[src/rtl/mips_watchdog_timer_param.sv]
// Watchdog for the single-cycle MIPS core: prescaled countdown, windowed kick
// checking and a fixed-length registered core-reset pulse on each bite.
module mips_watchdog_timer_param #(
  parameter int unsigned          CNT_WIDTH      = 16,
  parameter int unsigned          PRESCALE_WIDTH = 8,
  parameter logic [CNT_WIDTH-1:0] DEFAULT_PERIOD = 16'h00FF,
  parameter int unsigned          RST_PULSE_LEN  = 4
) (
  input  logic                 i_clk,
  input  logic                 i_reset,
  input  logic                 i_enable,
  input  logic                 i_wdt_wait_period_w_en,
  input  logic                 i_wdt_window_w_en,
  input  logic                 i_wdt_prescale_w_en,
  input  logic [CNT_WIDTH-1:0] i_wdt_data,
  input  logic                 i_kick,
  input  logic                 i_flag_clr,
  output logic                 o_cpu_reset,
  output logic                 o_timeout_flag,
  output logic                 o_early_kick_flag,
  output logic [CNT_WIDTH-1:0] o_count,
  output logic [1:0]           o_state
);

  localparam int unsigned       BITE_W    = (RST_PULSE_LEN > 1) ? $clog2(RST_PULSE_LEN) : 1;
  localparam logic [BITE_W-1:0] BITE_LAST = BITE_W'(RST_PULSE_LEN - 1);

  typedef enum logic [1:0] {
    S_IDLE = 2'b00,
    S_RUN  = 2'b01,
    S_BITE = 2'b10
  } state_t;

  state_t                    state_q, state_d;
  logic [CNT_WIDTH-1:0]      period_q, period_eff;
  logic [CNT_WIDTH-1:0]      window_q;
  logic [PRESCALE_WIDTH-1:0] prescale_q;
  logic [CNT_WIDTH-1:0]      count_q, count_d;
  logic [PRESCALE_WIDTH-1:0] pre_cnt_q, pre_cnt_d;
  logic [BITE_W-1:0]         bite_cnt_q, bite_cnt_d;
  logic                      cpu_reset_q, cpu_reset_d;
  logic                      timeout_q, early_q;
  logic                      set_timeout, set_early;
  logic                      tick;

  always_comb begin
    // Reloads see a same-cycle period write; a zero period is stored as 1.
    period_eff = period_q;
    if (i_wdt_wait_period_w_en)
      period_eff = (i_wdt_data == '0) ? CNT_WIDTH'(1) : i_wdt_data;

    state_d     = state_q;
    count_d     = count_q;
    pre_cnt_d   = pre_cnt_q;
    bite_cnt_d  = bite_cnt_q;
    cpu_reset_d = cpu_reset_q;
    set_timeout = 1'b0;
    set_early   = 1'b0;
    tick        = (pre_cnt_q == prescale_q);

    unique case (state_q)
      S_IDLE: begin
        count_d     = period_eff;
        pre_cnt_d   = '0;
        cpu_reset_d = 1'b0;
        if (i_enable) state_d = S_RUN;
      end
      S_RUN: begin
        if (!i_enable) begin
          state_d   = S_IDLE;
          count_d   = period_eff;
          pre_cnt_d = '0;
        end else if (i_kick && (count_q > window_q)) begin
          set_early   = 1'b1;
          state_d     = S_BITE;
          cpu_reset_d = 1'b1;
          bite_cnt_d  = '0;
          pre_cnt_d   = '0;
        end else if (i_kick) begin
          count_d   = period_eff;
          pre_cnt_d = '0;
        end else if (tick) begin
          pre_cnt_d = '0;
          if (count_q == CNT_WIDTH'(1)) begin
            count_d     = '0;
            set_timeout = 1'b1;
            state_d     = S_BITE;
            cpu_reset_d = 1'b1;
            bite_cnt_d  = '0;
          end else if (count_q != '0) begin
            count_d = count_q - CNT_WIDTH'(1);
          end
        end else begin
          pre_cnt_d = pre_cnt_q + PRESCALE_WIDTH'(1);
        end
      end
      S_BITE: begin
        if (bite_cnt_q == BITE_LAST) begin
          cpu_reset_d = 1'b0;
          count_d     = period_eff;
          pre_cnt_d   = '0;
          state_d     = i_enable ? S_RUN : S_IDLE;
        end else begin
          bite_cnt_d = bite_cnt_q + BITE_W'(1);
        end
      end
      default: begin
        state_d     = S_IDLE;
        cpu_reset_d = 1'b0;
      end
    endcase
  end

  always_ff @(posedge i_clk or negedge i_reset) begin
    if (!i_reset) begin
      state_q     <= S_IDLE;
      period_q    <= DEFAULT_PERIOD;
      window_q    <= '1;
      prescale_q  <= '0;
      count_q     <= DEFAULT_PERIOD;
      pre_cnt_q   <= '0;
      bite_cnt_q  <= '0;
      cpu_reset_q <= 1'b0;
      timeout_q   <= 1'b0;
      early_q     <= 1'b0;
    end else begin
      state_q     <= state_d;
      period_q    <= period_eff;
      if (i_wdt_window_w_en)   window_q   <= i_wdt_data;
      if (i_wdt_prescale_w_en) prescale_q <= i_wdt_data[PRESCALE_WIDTH-1:0];
      count_q     <= count_d;
      pre_cnt_q   <= pre_cnt_d;
      bite_cnt_q  <= bite_cnt_d;
      cpu_reset_q <= cpu_reset_d;
      // Set beats a coincident clear.
      timeout_q   <= set_timeout | (timeout_q & ~i_flag_clr);
      early_q     <= set_early   | (early_q   & ~i_flag_clr);
    end
  end

  assign o_cpu_reset       = cpu_reset_q;
  assign o_timeout_flag    = timeout_q;
  assign o_early_kick_flag = early_q;
  assign o_count           = count_q;
  assign o_state           = state_q;

endmodule
[config.mk]
export PLATFORM = ihp-sg13g2
export DESIGN_NAME = mips_watchdog_timer_param
export DESIGN_NICKNAME = d
export VERILOG_FILES = /design/src/rtl/mips_watchdog_timer_param.sv
export SDC_FILE = /design/constraint.sdc
export NUM_CORES = 1
export LEC_CHECK = 0
export ABC_CLOCK_PERIOD_IN_PS = 4000
export BUFFER_PORTS_ARGS = -buffer_cell sg13g2_buf_4
export CORE_AREA = 35 35 193 118
export CTS_CLUSTER_DIAMETER = 30
export DETAILED_ROUTE_END_ITERATION = 8
export DIE_AREA = 0 0 228 153
export HOLD_SLACK_MARGIN = 0.12
export PLACE_DENSITY_LB_ADDON = 0.1
export SLEW_MARGIN = 20
export SYNTH_ARGS = -nofsm -noshare
export SYNTH_HDL_FRONTEND = slang
export SYNTH_SLANG_ARGS = --single-unit
export TNS_END_PERCENT = 50
[constraint.sdc]
create_clock -name i_clk -period 4 [get_ports i_clk]
set_clock_uncertainty 0.15 [all_clocks]
set_input_delay 0.2 -clock i_clk [delete_from_list [all_inputs] [get_ports i_clk]]
set_output_delay 0.2 -clock i_clk [all_outputs]
set_load 0.02 [all_outputs]
# ---- Word-level counts from Yosys, hierarchy flattened
# Index checks and enable logic that the tools add are counted.
dict set report classes {
  n_reduce_logical 11
  bitwise_logic 5
  addsub 3
  mux 48
  eq_ne 18
  n_lt_le_gt_ge 1
}
# op n
set ops {}
lappend ops {{2-to-1 mux 16 bit} 9}
lappend ops {{one-hot mux 16 bit (3 select lines)} 1}
lappend ops {{2-to-1 mux 8 bit} 5}
lappend ops {{2-to-1 mux 2 bit} 13}
lappend ops {{one-hot mux 8 bit (3 select lines)} 1}
lappend ops {{equality test 16 x 1 -> 1 bit (second input constant)} 1}
lappend ops {{greater-than comparator 16 bit} 1}
lappend ops {{zero test 16 bit} 1}
lappend ops {{2-to-1 mux 1 bit} 16}
lappend ops {{inequality test 4 bit (second input constant)} 4}
lappend ops {{nonzero test 16 bit} 1}
lappend ops {{subtractor 16 x 1 -> 16 bit (second input constant)} 1}
lappend ops {{AND reduction 5 bit} 3}
lappend ops {{inequality test 3 bit (second input constant)} 4}
lappend ops {{adder 8 x 1 -> 8 bit (second input constant)} 1}
lappend ops {{equality test 8 bit} 1}
lappend ops {{inequality test 2 bit (second input constant)} 4}
lappend ops {{one-hot mux 2 bit (3 select lines)} 1}
lappend ops {{AND reduction 6 bit} 1}
lappend ops {{inequality test 5 bit (second input constant)} 1}
lappend ops {{equality test 2 bit (second input constant)} 2}
lappend ops {{one-hot mux 2 bit (2 select lines)} 1}
lappend ops {{nonzero test 3 bit} 1}
lappend ops {{adder 2 x 1 -> 2 bit (second input constant)} 1}
lappend ops {{9 further kinds} 11}
dict set report totals {
  register_bits 71
  wordCells 96
  out_inout_bits 21
  in_bits 24
}

# ---- Depth between registers and ports, before layout
# Gate-level depths: netlist of run 1.
dict set report depth {
  ltp_word 8
  ltp_mapped 11
  mapped_depth_nobuf 7
}

# ---- Worst setup path before layout of run 1
# No wires, ideal clock.
dict set report synth_path {
  kind {flip-flop to flip-flop}
  start {reg count_q[14] (netlist: o_count[14])}
  end {reg count_q[11] (netlist: o_count[11])}
  setup_slack_ps 2264
  arrival_time_ps 1469
  setup_ps 116
  t_required_ps 3734
  period_less_slack_ps 1736
  path_stages_with_launch 12
  path_buffers 4
  cell_sequence {dfrbpq_1 -> buf_16 -> xor2_1 -> nand4_1 -> nor4_2 -> a21oi_2 -> buf_8 -> and2_1 -> buf_4 -> a21oi_2 -> buf_8 -> a21o_1}
}
dict set report synth_between {
  elab_chain_cells 7
  elab_cells_between_ends 13
  cone_classes {order compare: 1; eq/ne: 3; mux: 6; reduce/logical: 3}
}
# element line
set synth_lines {}
lappend synth_lines {{start: declaration} 38} ;# logic [CNT_WIDTH-1:0] count_q, count_d;
lappend synth_lines {{start signal: assignment} 131} ;# count_q <= count_d;
lappend synth_lines {{parallel branches: the longest is 7 deep, another holds greater-than comparator 16 bit} n/a}
# Parallel ways; which one is timed is not known. The select of a mux whose other input is x is not followed.
# A chain may end at the register's enable or synchronous reset.

# ---- Final worst setup path of run 1
dict set report layout_path {
  start {reg count_q[12] (netlist: o_count[12])}
  end {reg count_q[0] (netlist: o_count[0])}
}
# Same word-level chain as after synthesis.

==> qor.txt, run 1 <==
=============================================================================
Setup TNS Final ................................................         0 ps
Wire length of the first global-routing pass ...................      24.3 mm
Top post-synthesis cells by area ............................... dfrbpq_1, o21ai_1, nor2_1
Die Span X .....................................................       228 µm
Critical Path Sink Type ........................................     register
DRC violation total after the first TritonRoute iteration ......          161
Area inside the core boundary ..................................   0.0125 mm²
Top FF cell, synth .............................................     dfrbpq_1
Pin slew with the least headroom to its limit ..................       459 ps
Top Ports ......................................................           45
Min Tclk post-route ............................................      2160 ps
Initial antenna violation count ................................            0
Upper clock frequency limit ....................................    0.464 GHz
Avg WL per Cell ................................................      30.1 µm
Hold WC Path Type .............................................. input port to register
Clk pin slew, worst setup/hold paths ...........................        30 ps
Worst-skew pair later-pin latency ..............................       300 ps
Peak supply drop ...............................................      6.85 mV
End point of the worst hold path ............................... window_q[13]
RSZ-0062 raised after global routing ...........................        false
Effective utilization at floorplan .............................        0.586
Count of H-tree levels built during CTS ........................            4
Worst path buffer plus inverter count ..........................            1
Layout Area Growth over Synthesis ..............................        23.1%
Post-Syn Area ..................................................  0.00734 mm²
Diode count ....................................................            0
Die area .......................................................   0.0349 mm²
Cell chain of the critical path ................................ xor2_1 -> nand4_1 -> nor4_2 -> a21oi_2 -> and2_1 -> a21oi_2 -> buf_1 -> mux2_1
Portion of the post-synthesis area used by sequential elements .        0.474
Endpoints failing hold .........................................            0
Gp weighted congestion .........................................        0.498
Ratio of cells with drive above 1 in the final layout ..........        0.127
Final setup violation count ....................................            0
Post-CTS repair timing setup buffer count ......................            0
Filler cell count ..............................................          551
Mean instance size in the synthesized netlist ..................     16.4 µm²
Number of distinct library cells after synthesis ...............           35
Crit path largest cell delay ...................................       310 ps
Top-area cell type share of the netlist area ...................        0.474
Total congestion overflow ......................................            0
Port Buf Inserts ...............................................           44
Initial DRT Pass Iterations ....................................            4
DRT Wirelength .................................................      16.3 mm
Cell depth of the worst min-delay path .........................            4
Pins over their fanout limit ...................................            1
Final cell utilization of the core .............................        0.721
Post-detailed-placement half-perimeter wirelength ..............      12.8 mm
Number of violations of the max-capacitance limit ..............            0
Fin. max-slew vios .............................................            0
Worst reg2reg startpoint .......................................  o_count[12]
Pin count of the biggest net entering global routing ...........           17
Hold path startpoint ........................................... i_wdt_window_w_en
Via count of the first global-routing pass .....................         3624
Gate count of the mapped netlist ...............................          449
Total nets after synthesis .....................................          473
Share of the cycle needed by the critical path after routing ...        0.539
Commonest cells in the netlist ................................. dfrbpq_1, o21ai_1, nor2_1
Top fanout value on the critical path ..........................            8
Well tap count .................................................            0
Area leader, netlist ...........................................     dfrbpq_1
Net count reported at finish ...................................          560
Critical Path Start Type .......................................     register
Endpoint arrival time on the critical path .....................      2180 ps
Vias per cell ..................................................         6.52
Die Y-Extent ...................................................       153 µm
TritonCTS clock tree ...........................................         done
Total power divided by cell area ...............................   310 mW/mm²
DRC violations left ............................................            0
Crit-path most repeated cell ...................................      a21oi_2
Clk Tree Root Cell .............................................        buf_8
Total clock sinks ..............................................           71
Vias ...........................................................         3539
R2R setup slack ................................................      1840 ps
Overall fraction of global-route tracks in use .................       0.0614
Slew headroom ..................................................        0.817
Static Leakage .................................................     0.294 µW
Worst Path Class, Setup ........................................ register to register
Flop and latch count out of synthesis ..........................           71
Cell family with most CP delay ................................. simple AND/OR/NAND/NOR gates
R2R Path End ...................................................   o_count[0]
Most common cell in the synthesized netlist ....................     dfrbpq_1
Violations in the final reports ................................ fanout limit
Status ......................................................... complete, but fails checks
Row count ......................................................           21
CTS Buf Count ..................................................           17
Number of cells on the worst reg-to-reg path ...................            8
Number of nets still failing antenna checks after routing ......            0
Post-cts gate resize count .....................................            0
Required time at the worst-slack endpoint ......................      4020 ps
Maximum clock insertion buffer count ...........................            2
Critical-path top delay cell ...................................      nand4_1
Count of synthesis-stage warnings from yosys ...................            1
=============================================================================
## registers in the layout (all words and copies together), names as in the netlist
name	cells
pre_cnt_q	8
o_state	2
o_cpu_reset	1
period_q	16
prescale_q	8
o_early_kick_flag	1
o_timeout_flag	1
o_count	16
window_q	16
bite_cnt_q	2
## power breakdown
part           switching, µW  internal, µW
registers                106          1130
clock network            249           604
logic                    417           294
total                    772          2030
## worst max path at each step
stage | from | end | slack [ps] | cells past startpoint
after detailed placement | o_count[12] | o_count[0] | 1910 | 8
after global placement | o_count[12] | o_count[0] | 2050 | 8
after floorplan | o_count[14] | o_count[11] | 2260 | 11
after global routing | o_count[12] | o_count[0] | 1760 | 8
final | o_count[12] | o_count[0] | 1840 | 8
after CTS | o_count[15] | o_count[0] | 1890 | 8
## cell families (layout without fill, tap and decap cells)
family / count (synthesis) / after routing / synth area share
multiplexers: 17 / 17 / 0.0420
buffers and inverters: 61 / 155 / 0.0766
XOR/XNOR: 27 / 27 / 0.0534
AO/OA/AOI/OAI: 118 / 118 / 0.160
AND/OR/NAND/NOR: 155 / 155 / 0.194
flip-flops: 71 / 71 / 0.474
## metal layers
| layer | GRT usage | vias to the layer above | share of wire | wire (µm) |
|---|---|---|---|---|
| Metal5 | 0 | - | 0 | 0 |
| Metal4 | 0 | 0 | 0.020 | 329 |
| Metal3 | 0.121 | 78 | 0.52 | 8570 |
| Metal2 | 0.124 | 1663 | 0.46 | 7450 |
| Metal1 | - | 1798 | - | - |
## cell usage in the layout, fill, tap and decap left out, types with 5 or more instances in the layout
master,count
xor2_1,19
dlygate4sd3_1,27
and3_1,6
nor2b_1,9
a21o_1,12
nand3_1,16
nand2b_1,9
nor3_1,7
xnor2_1,8
o21ai_1,51
nand4_1,7
nand2_1,24
dfrbpq_1,71
nor2_1,45
nor4_1,8
buf_4,44
buf_1,35
mux2_1,17
a21oi_1,33
and2_1,5
buf_16,16
and4_1,6
inv_1,32
a22oi_1,16
## final cells by class
class	count	area, µm²	share of cell area
sequential	71	3480	0.385
multi-input combinational	317	3300	0.365
inverter	23	125	0.0139
timing repair buffer	106	1330	0.148
clock inverter	9	49.0	0.00542
clock buffer	17	749	0.0829
## timing repair
action	4_1_cts	5_1_grt
setup endpoints to repair	0	0
endpoints found under the hold margin	49	0
hold buffers	27	0
## worst register-to-register path, stage by stage (launching register included)
cell and delay (ps):
dfrbpq_1 260, xor2_1 140, nand4_1 310, nor4_2 270, a21oi_2 140, and2_1 160, a21oi_2 150, buf_1 250
mux2_1 210
## per-stage QoR
stage	power (µW)	worst slack (ps)	hold slack [ps]	area, µm²	instances
after global routing	2910	1760	129	9040	543
after global placement	1910	2050	139	7800	490
after CTS	2810	1890	130	9040	543
after floorplan	1720	2260	121	7340	449
final	2800	1840	138	9040	543
after detailed placement	1930	1910	136	7800	490
No activity file was read; power rests on OpenSTA's default activity.
==> run 2: changes to the inputs <==
--- a/config.mk
+++ b/config.mk
@@ -5,12 +5,12 @@
 export SDC_FILE = /design/constraint.sdc
 export NUM_CORES = 1
 export LEC_CHECK = 0
-export ABC_CLOCK_PERIOD_IN_PS = 4000
+export ABC_CLOCK_PERIOD_IN_PS = 2100
 export BUFFER_PORTS_ARGS = -buffer_cell sg13g2_buf_4
-export CORE_AREA = 35 35 193 118
+export CORE_AREA = 35 35 194 118
 export CTS_CLUSTER_DIAMETER = 30
 export DETAILED_ROUTE_END_ITERATION = 8
-export DIE_AREA = 0 0 228 153
+export DIE_AREA = 0 0 229 153
 export HOLD_SLACK_MARGIN = 0.12
 export PLACE_DENSITY_LB_ADDON = 0.1
 export SLEW_MARGIN = 20
==> constraint.sdc (replaced) <==
create_clock -name i_clk -period 2.1 [get_ports i_clk]
set_clock_uncertainty 0.15 [all_clocks]
set_input_delay 0.105 -clock i_clk [delete_from_list [all_inputs] [get_ports i_clk]]
set_output_delay 0.105 -clock i_clk [all_outputs]
set_load 0.02 [all_outputs]
==> run 2 against run 1 <==
Effect of this change:
- the run still ends with fanout limit unresolved
- worst setup slack got worse by 1700 ps
- final cell count rose by 2.0%
- via count rose by 1.6%
- largest cell class unchanged
==> qor.txt, run 2 (synthesis gave the netlist of run 1 again) <==
=====================================================================================
Status ................................................................. complete, but fails checks
Violations in the final reports ........................................ fanout limit
TritonCTS clock tree ...................................................         done
Count of H-tree levels built during CTS ................................            4   unchanged
Crit path largest cell delay ...........................................       270 ps   -40 ps
Vias per cell ..........................................................         6.49   -0.46%
Avg WL per Cell ........................................................      28.7 µm   -4.6%
Diode count ............................................................            0   unchanged
Setup TNS Final ........................................................         0 ps   unchanged
Top fanout value on the critical path ..................................            8   unchanged
Row count ..............................................................           21   unchanged
Critical Path Start Type ...............................................     register
Int Power ..............................................................      3880 µW   +91%
Total clock sinks ......................................................           71   unchanged
Well tap count .........................................................            0   unchanged
Effective utilization at floorplan .....................................        0.582   -0.00354
Slew headroom ..........................................................        0.845   +0.0282
Part of the power in registers .........................................        0.442   about the same
Switching Share ........................................................        0.272   -0.00340
Post-detailed-placement half-perimeter wirelength ......................      12.4 mm   -3.4%
Min Tclk post-route ....................................................      1960 ps   -200 ps
Share of total power in the clock network ..............................        0.308   +0.004
Cell chain of the critical path ........................................ xor2_1 -> nand4_1 -> nor4_2 -> a21oi_2 -> and2_1 -> a21oi_2 -> buf_1 -> a21o_1
Share of the cycle needed by the critical path after routing ...........        0.932   +0.392
RSZ-0062 raised after global routing ...................................        false
Crit-path most repeated cell ...........................................      a21oi_2
Port Buf Inserts .......................................................           44   unchanged
Overall fraction of global-route tracks in use .........................       0.0609   -0.000488
Final setup violation count ............................................            0   unchanged
Area occupied by multi-input gates .....................................  0.00331 mm²   +0.33%
Pin count of the biggest net entering global routing ...................           17   unchanged
Filler cell count ......................................................          543   -1.5%
Upper clock frequency limit ............................................    0.511 GHz   +10%
CTS Buf Count ..........................................................           17   unchanged
Total congestion overflow ..............................................            0   unchanged
Peak supply drop .......................................................      9.36 mV   +37%
Die area ...............................................................   0.0350 mm²   +0.44%
Total net switching power ..............................................      1450 µW   +88%
Wire length of the first global-routing pass ...........................      24.7 mm   +1.6%
Critical-path top delay cell ...........................................     dfrbpq_1
Most frequent standard cell in the layout excluding fill and tap cells .     dfrbpq_1
Placed Cells ...........................................................          495   +1.0%
DRT Wirelength .........................................................      15.9 mm   -2.6%
Critical Path Sink Type ................................................     register
Pin slew with the least headroom to its limit ..........................       388 ps   -70.6 ps
Filler-free cell count of the finished design ..........................          554   +2.0%
Fin. max-slew vios .....................................................            0   unchanged
Number of violations of the max-capacitance limit ......................            0   unchanged
Initial antenna violation count ........................................            0   unchanged
Total power divided by cell area .......................................   580 mW/mm²   +87%
Top library cells by usage in the layout, fill and taps aside .......... dfrbpq_1, o21ai_1, nor2_1, buf_4, buf_1
Initial DRT Pass Iterations ............................................            4   unchanged
Maximum clock insertion buffer count ...................................            2   unchanged
Worst-skew pair later-pin latency ......................................       300 ps   about the same
Static Leakage .........................................................     0.292 µW   -0.62%
Worst Path Class, Setup ................................................ register to register
Net count reported at finish ...........................................          571   +2.0%
Clk pin slew, worst setup/hold paths ...................................        30 ps   about the same
Endpoint arrival time on the critical path .............................      1990 ps   -190 ps
Die Y-Extent ...........................................................       153 µm   unchanged
Area taken by flip-flops and latches ...................................  0.00348 mm²   unchanged
Required time at the worst-slack endpoint ..............................      2130 ps   -1890 ps
Pins over their fanout limit ...........................................            1   unchanged
DRC violations left ....................................................            0   unchanged
Combinational power share ..............................................        0.250   -0.004
Ratio of cells with drive above 1 in the final layout ..................        0.130   +0.00289
Endpoints failing hold .................................................            0   unchanged
Clk Tree Root Cell .....................................................        buf_8
Vias ...................................................................         3594   +1.6%
DRC violation total after the first TritonRoute iteration ..............          303   +88%
Number of nets still failing antenna checks after routing ..............            0   unchanged
Gp weighted congestion .................................................        0.506   +1.7%
Area inside the core boundary ..........................................   0.0126 mm²   +0.61%
Via count of the first global-routing pass .............................         3711   +2.4%
Hold WC Path Type ...................................................... input port to register
Layout Area Growth over Synthesis ......................................        25.2%
Die Span X .............................................................       229 µm   +0.44%
Top Ports ..............................................................           45   unchanged
=====================================================================================
==> run 2: changes by cell type in the layout (fill, tap and decap cells not counted) <==
cell	previous run	this run
buf_2	0	1
nor4_2	2	3
dlygate4sd3_1	27	33
buf_1	35	38
buf_4	44	45
nor4_1	8	7
==> run 2: power by group through the flow <==
stage	Clock, µW	Combinational, µW	Sequential (µW)
floorplan	0	958	2320
global placement	0	1270	2350
detailed placement	0	1280	2370
CTS	1650	1330	2360
global route	1710	1450	2390
finish	1640	1330	2360
==> run 2: area by class of cell <==
type                            instances  share of cell area
Clock buffer                           17              0.0815
Clock inverter                          9             0.00533
Timing Repair Buffer                  117               0.161
Inverter                               23              0.0136
Sequential cell                        71               0.378
Multi-Input combinational cell        317               0.360
==> run 2: worst paths after layout <==
path,start,endpoint,slack [ps],cells after the start
max reg2reg,o_count[12],o_count[13],140,8
max,o_count[12],o_count[13],140,8
min,i_wdt_window_w_en,window_q[5],160,5
min reg2reg,o_early_kick_flag,o_early_kick_flag,170,2
min in group asynchronous,i_reset,o_state[1],260,2
max in group asynchronous,i_reset,period_q[4],870,5
==> run 2: critical path, delay by kind of cell, from the launching register on <==
family	cells	cell delay, ps
and+or+nand+nor	3	620
AOI/OAI and AO/OA	3	480
DFF	1	270
buffers and inverters	1	170
xor gates and xnor gates	1	150
==> run 2: routing by layer <==
metal   routed length (µm)  part of all wire  vias to the layer above  global-route usage
Metal1                   -                 -                     1815                   -
Metal3                7730              0.49                      101               0.110
Metal4                 502             0.032                        4                   0
Metal2                7650              0.48                     1674               0.135
Metal5                  32            0.0020                        -                   0
==> run 2: timing repair <==
action / 4_1_cts / 5_1_grt
hold buffers: 33 / 0
setup buffers: 0 / 0
hold endpoints to repair: 65 / 0
resized for setup: 0 / 1
endpoints found under the setup margin: 0 / 4
==> run 2: metrics by stage <==
stage / worst slack [ps] / utilization / total power [µW] / cell area [µm²] / hold WS [ps]
finish: 144 / 0.729 / 5330 / 9190 / 158
global route: 2.49 / 0.729 / 5550 / 9190 / 168
CTS: 141 / 0.728 / 5340 / 9180 / 135
detailed placement: 176 / 0.622 / 3650 / 7840 / 114
global placement: 237 / 0.622 / 3620 / 7840 / 114
floorplan: 364 / - / 3280 / 7340 / 27.1
==> run 3: changes to the inputs <==
--- a/config.mk
+++ b/config.mk
@@ -13,6 +13,7 @@
 export DIE_AREA = 0 0 229 153
 export HOLD_SLACK_MARGIN = 0.12
 export PLACE_DENSITY_LB_ADDON = 0.1
+export SETUP_SLACK_MARGIN = 0.3
 export SLEW_MARGIN = 20
 export SYNTH_ARGS = -nofsm -noshare
 export SYNTH_HDL_FRONTEND = slang
==> constraint.sdc (replaced) <==
create_clock -name i_clk -period 2.1 [get_ports i_clk]
set_clock_uncertainty 0.15 [all_clocks]
set_input_delay 0 -clock i_clk [delete_from_list [all_inputs] [get_ports i_clk]]
set_output_delay 0 -clock i_clk [all_outputs]
set_load 0.02 [all_outputs]
==> run 3 against run 2 <==
Effect of this change:
- the run still ends with fanout limit unresolved
- first-iteration DRC count increased by 2.3%
- die area unchanged
- flip-flop and latch count unchanged
- global-route usage increased by 0.45 points
- maximum frequency increased by 12%
- critical path type unchanged
- critical endpoint is now o_state[1]
- largest power group unchanged
- highest routed layer unchanged
==> qor.txt, run 3 (synthesis gave the netlist of run 1 again) <==
=====================================================================================
Fin. max-slew vios .....................................................            0   unchanged
Top library cells by usage in the layout, fill and taps aside .......... dfrbpq_1, dlygate4sd3_1, o21ai_1
Part of the power in registers .........................................        0.435   -0.007
Critical Path Start Type ...............................................     register
Clk pin slew, worst setup/hold paths ...................................        30 ps   about the same
Effective utilization at floorplan .....................................        0.582   unchanged
Total net switching power ..............................................      1490 µW   +2.8%
Net count reported at finish ...........................................          605   +6.0%
Well tap count .........................................................            0   unchanged
Upper clock frequency limit ............................................    0.573 GHz   +12%
Share of total power in the clock network ..............................        0.303   -0.005
Port Buf Inserts .......................................................           44   unchanged
Ratio of cells with drive above 1 in the final layout ..................        0.148   +0.0180
Hold WC Path Type ...................................................... input port to asynchronous set/reset pin
Number of violations of the max-capacitance limit ......................            0   unchanged
Avg WL per Cell ........................................................      29.4 µm   +2.3%
Pins over their fanout limit ...........................................            1   unchanged
Die Span X .............................................................       229 µm   unchanged
Area inside the core boundary ..........................................   0.0126 mm²   unchanged
Initial DRT Pass Iterations ............................................            4   unchanged
Power consumption ......................................................      5440 µW   +2.1%
Total power divided by cell area .......................................   562 mW/mm²   -3.0%
Endpoints failing hold .................................................            0   unchanged
Vias per cell ..........................................................         6.39   -1.5%
Pin count of the biggest net entering global routing ...................           17   unchanged
TritonCTS clock tree ...................................................         done
Final cell utilization of the core .....................................        0.768   +0.0388
Cell chain of the critical path ........................................ xor2_1 -> nand4_1 -> nor4_2 -> a22oi_1 -> and3_2 -> buf_2 -> o21ai_1 -> nand2b_1
Post-detailed-placement half-perimeter wirelength ......................      12.5 mm   +0.73%
Critical Path Sink Type ................................................     register
Gp weighted congestion .................................................        0.507   about the same
Die Y-Extent ...........................................................       153 µm   unchanged
Maximum clock insertion buffer count ...................................            2   unchanged
Combinational power share ..............................................        0.262   +0.012
DRT Wirelength .........................................................      17.3 mm   +8.6%
Slew headroom ..........................................................        0.824   -0.0208
Number of nets still failing antenna checks after routing ..............            0   unchanged
Fin Hold WS ............................................................       141 ps   -16.9 ps
Final setup violation count ............................................            0   unchanged
Vias ...................................................................         3758   +4.6%
Total clock sinks ......................................................           71   unchanged
Cell family with most CP delay ......................................... simple AND/OR/NAND/NOR gates
DRC violations left ....................................................            0   unchanged
Share of the cycle needed by the critical path after routing ...........        0.831   -0.101
Endpoint arrival time on the critical path .............................      1780 ps   -210 ps
Int Power ..............................................................      3950 µW   +1.9%
Worst-skew pair later-pin latency ......................................       300 ps   about the same
Filler cell count ......................................................          513   -5.5%
Min Tclk post-route ....................................................      1750 ps   -211 ps
Wire length of the first global-routing pass ...........................      26.3 mm   +6.3%
Clk Tree Root Cell .....................................................        buf_8
Placed Cells ...........................................................          494   -0.20%
Critical-path top delay cell ...........................................     dfrbpq_2
Crit path largest cell delay ...........................................       230 ps   -40 ps
Diode count ............................................................            0   unchanged
Top Ports ..............................................................           45   unchanged
Pin slew with the least headroom to its limit ..........................       440 ps   +52.1 ps
Top fanout value on the critical path ..................................            7   -1
Peak supply drop .......................................................      11.5 mV   +23%
Layout Area Growth over Synthesis ......................................        31.9%
Overall fraction of global-route tracks in use .........................       0.0654   +0.00450
Violations in the final reports ........................................ fanout limit
Status ................................................................. complete, but fails checks
CTS Buf Count ..........................................................           17   unchanged
Setup TNS Final ........................................................         0 ps   unchanged
Initial antenna violation count ........................................            0   unchanged
Via count of the first global-routing pass .............................         3828   +3.2%
Die area ...............................................................   0.0350 mm²   unchanged
Required time at the worst-slack endpoint ..............................      2130 ps   about the same
Worst path buffer plus inverter count ..................................            1   unchanged
Filler-free cell count of the finished design ..........................          588   +6.1%
Worst Path Class, Setup ................................................ register to register
Total congestion overflow ..............................................            0   unchanged
Count of H-tree levels built during CTS ................................            4   unchanged
RSZ-0062 raised after global routing ...................................         true
Most frequent standard cell in the layout excluding fill and tap cells .     dfrbpq_1
Row count ..............................................................           21   unchanged
Static Leakage .........................................................     0.272 µW   -7.1%
Switching Share ........................................................        0.274   +0.00188
DRC violation total after the first TritonRoute iteration ..............          310   +2.3%
=====================================================================================
==> run 3: changes by cell type in the layout (fill, tap and decap cells not counted) <==
| cell | previous run | this run |
|---|---|---|
| dfrbpq_2 | 0 | 6 |
| buf_1 | 38 | 42 |
| and2_1 | 5 | 4 |
| dlygate4sd3_1 | 33 | 57 |
| and3_2 | 0 | 1 |
| nand2_2 | 1 | 3 |
| nor4_2 | 3 | 2 |
| buf_4 | 45 | 46 |
| and3_1 | 6 | 5 |
| nor4_1 | 7 | 8 |
| and2_2 | 0 | 1 |
| buf_2 | 1 | 6 |
| dfrbpq_1 | 71 | 65 |
| nand2_1 | 24 | 22 |
==> run 3: stage by stage <==
stage | cell area (µm²) | worst slack (ps)
after floorplan | 7340 | 364
final | 9680 | 355
after global placement | 7840 | 245
after CTS | 9610 | 283
after detailed placement | 7840 | 188
after global routing | 9680 | 286
==> run 3: routing by layer <==
metal / routed length (µm) / track usage
Metal5: 36 / 0
Metal4: 589 / 0
Metal3: 8150 / 0.114
Metal2: 8500 / 0.151
==> run 3: layout make-up <==
class                      instances  area, µm²  share of cell area
clock inverter                     9       49.0             0.00506
timing repair buffer             151       1960               0.202
inverter                          23        125              0.0129
sequential                        71       3490               0.360
multi-input combinational        317       3310               0.342
clock buffer                      17        749              0.0774
==> run 3: timing repair <==
action	4_1_cts	5_1_grt
pin swaps	2	10
hold buffers	57	0
hold endpoints to repair	92	0
resized for setup	1	13
endpoints found under the setup margin	19	22
setup buffers	5	6
==> run 3: worst reg2reg max path, stage delays in order (launching register included) <==
cell and delay, ps:
dfrbpq_2 230, xor2_1 140, nand4_1 200, nor4_2 230, a22oi_1 140, and3_2 140
buf_2 110, o21ai_1 180, nand2b_1 110
==> run 3: path summary, 6_finish.rpt <==
check / end / cells after the start / from / slack (ps)
max in group asynchronous: window_q[4] / 5 / i_reset / 980
min in group i_clk: prescale_q[3] / 3 / i_wdt_data[3] / 140
min: o_cpu_reset / 2 / i_reset / 140
min reg2reg: o_timeout_flag / 2 / o_timeout_flag / 150
max: o_state[1] / 8 / o_count[8] / 350
max reg2reg: o_state[1] / 8 / o_count[8] / 350
==> run 3: power groups by stage <==
stage | Combinational (µW) | Sequential (µW) | Clock [µW]
floorplan | 958 | 2320 | 0
global placement | 1280 | 2350 | 0
detailed placement | 1280 | 2370 | 0
CTS | 1390 | 2350 | 1650
global route | 1540 | 2390 | 1720
finish | 1430 | 2370 | 1650
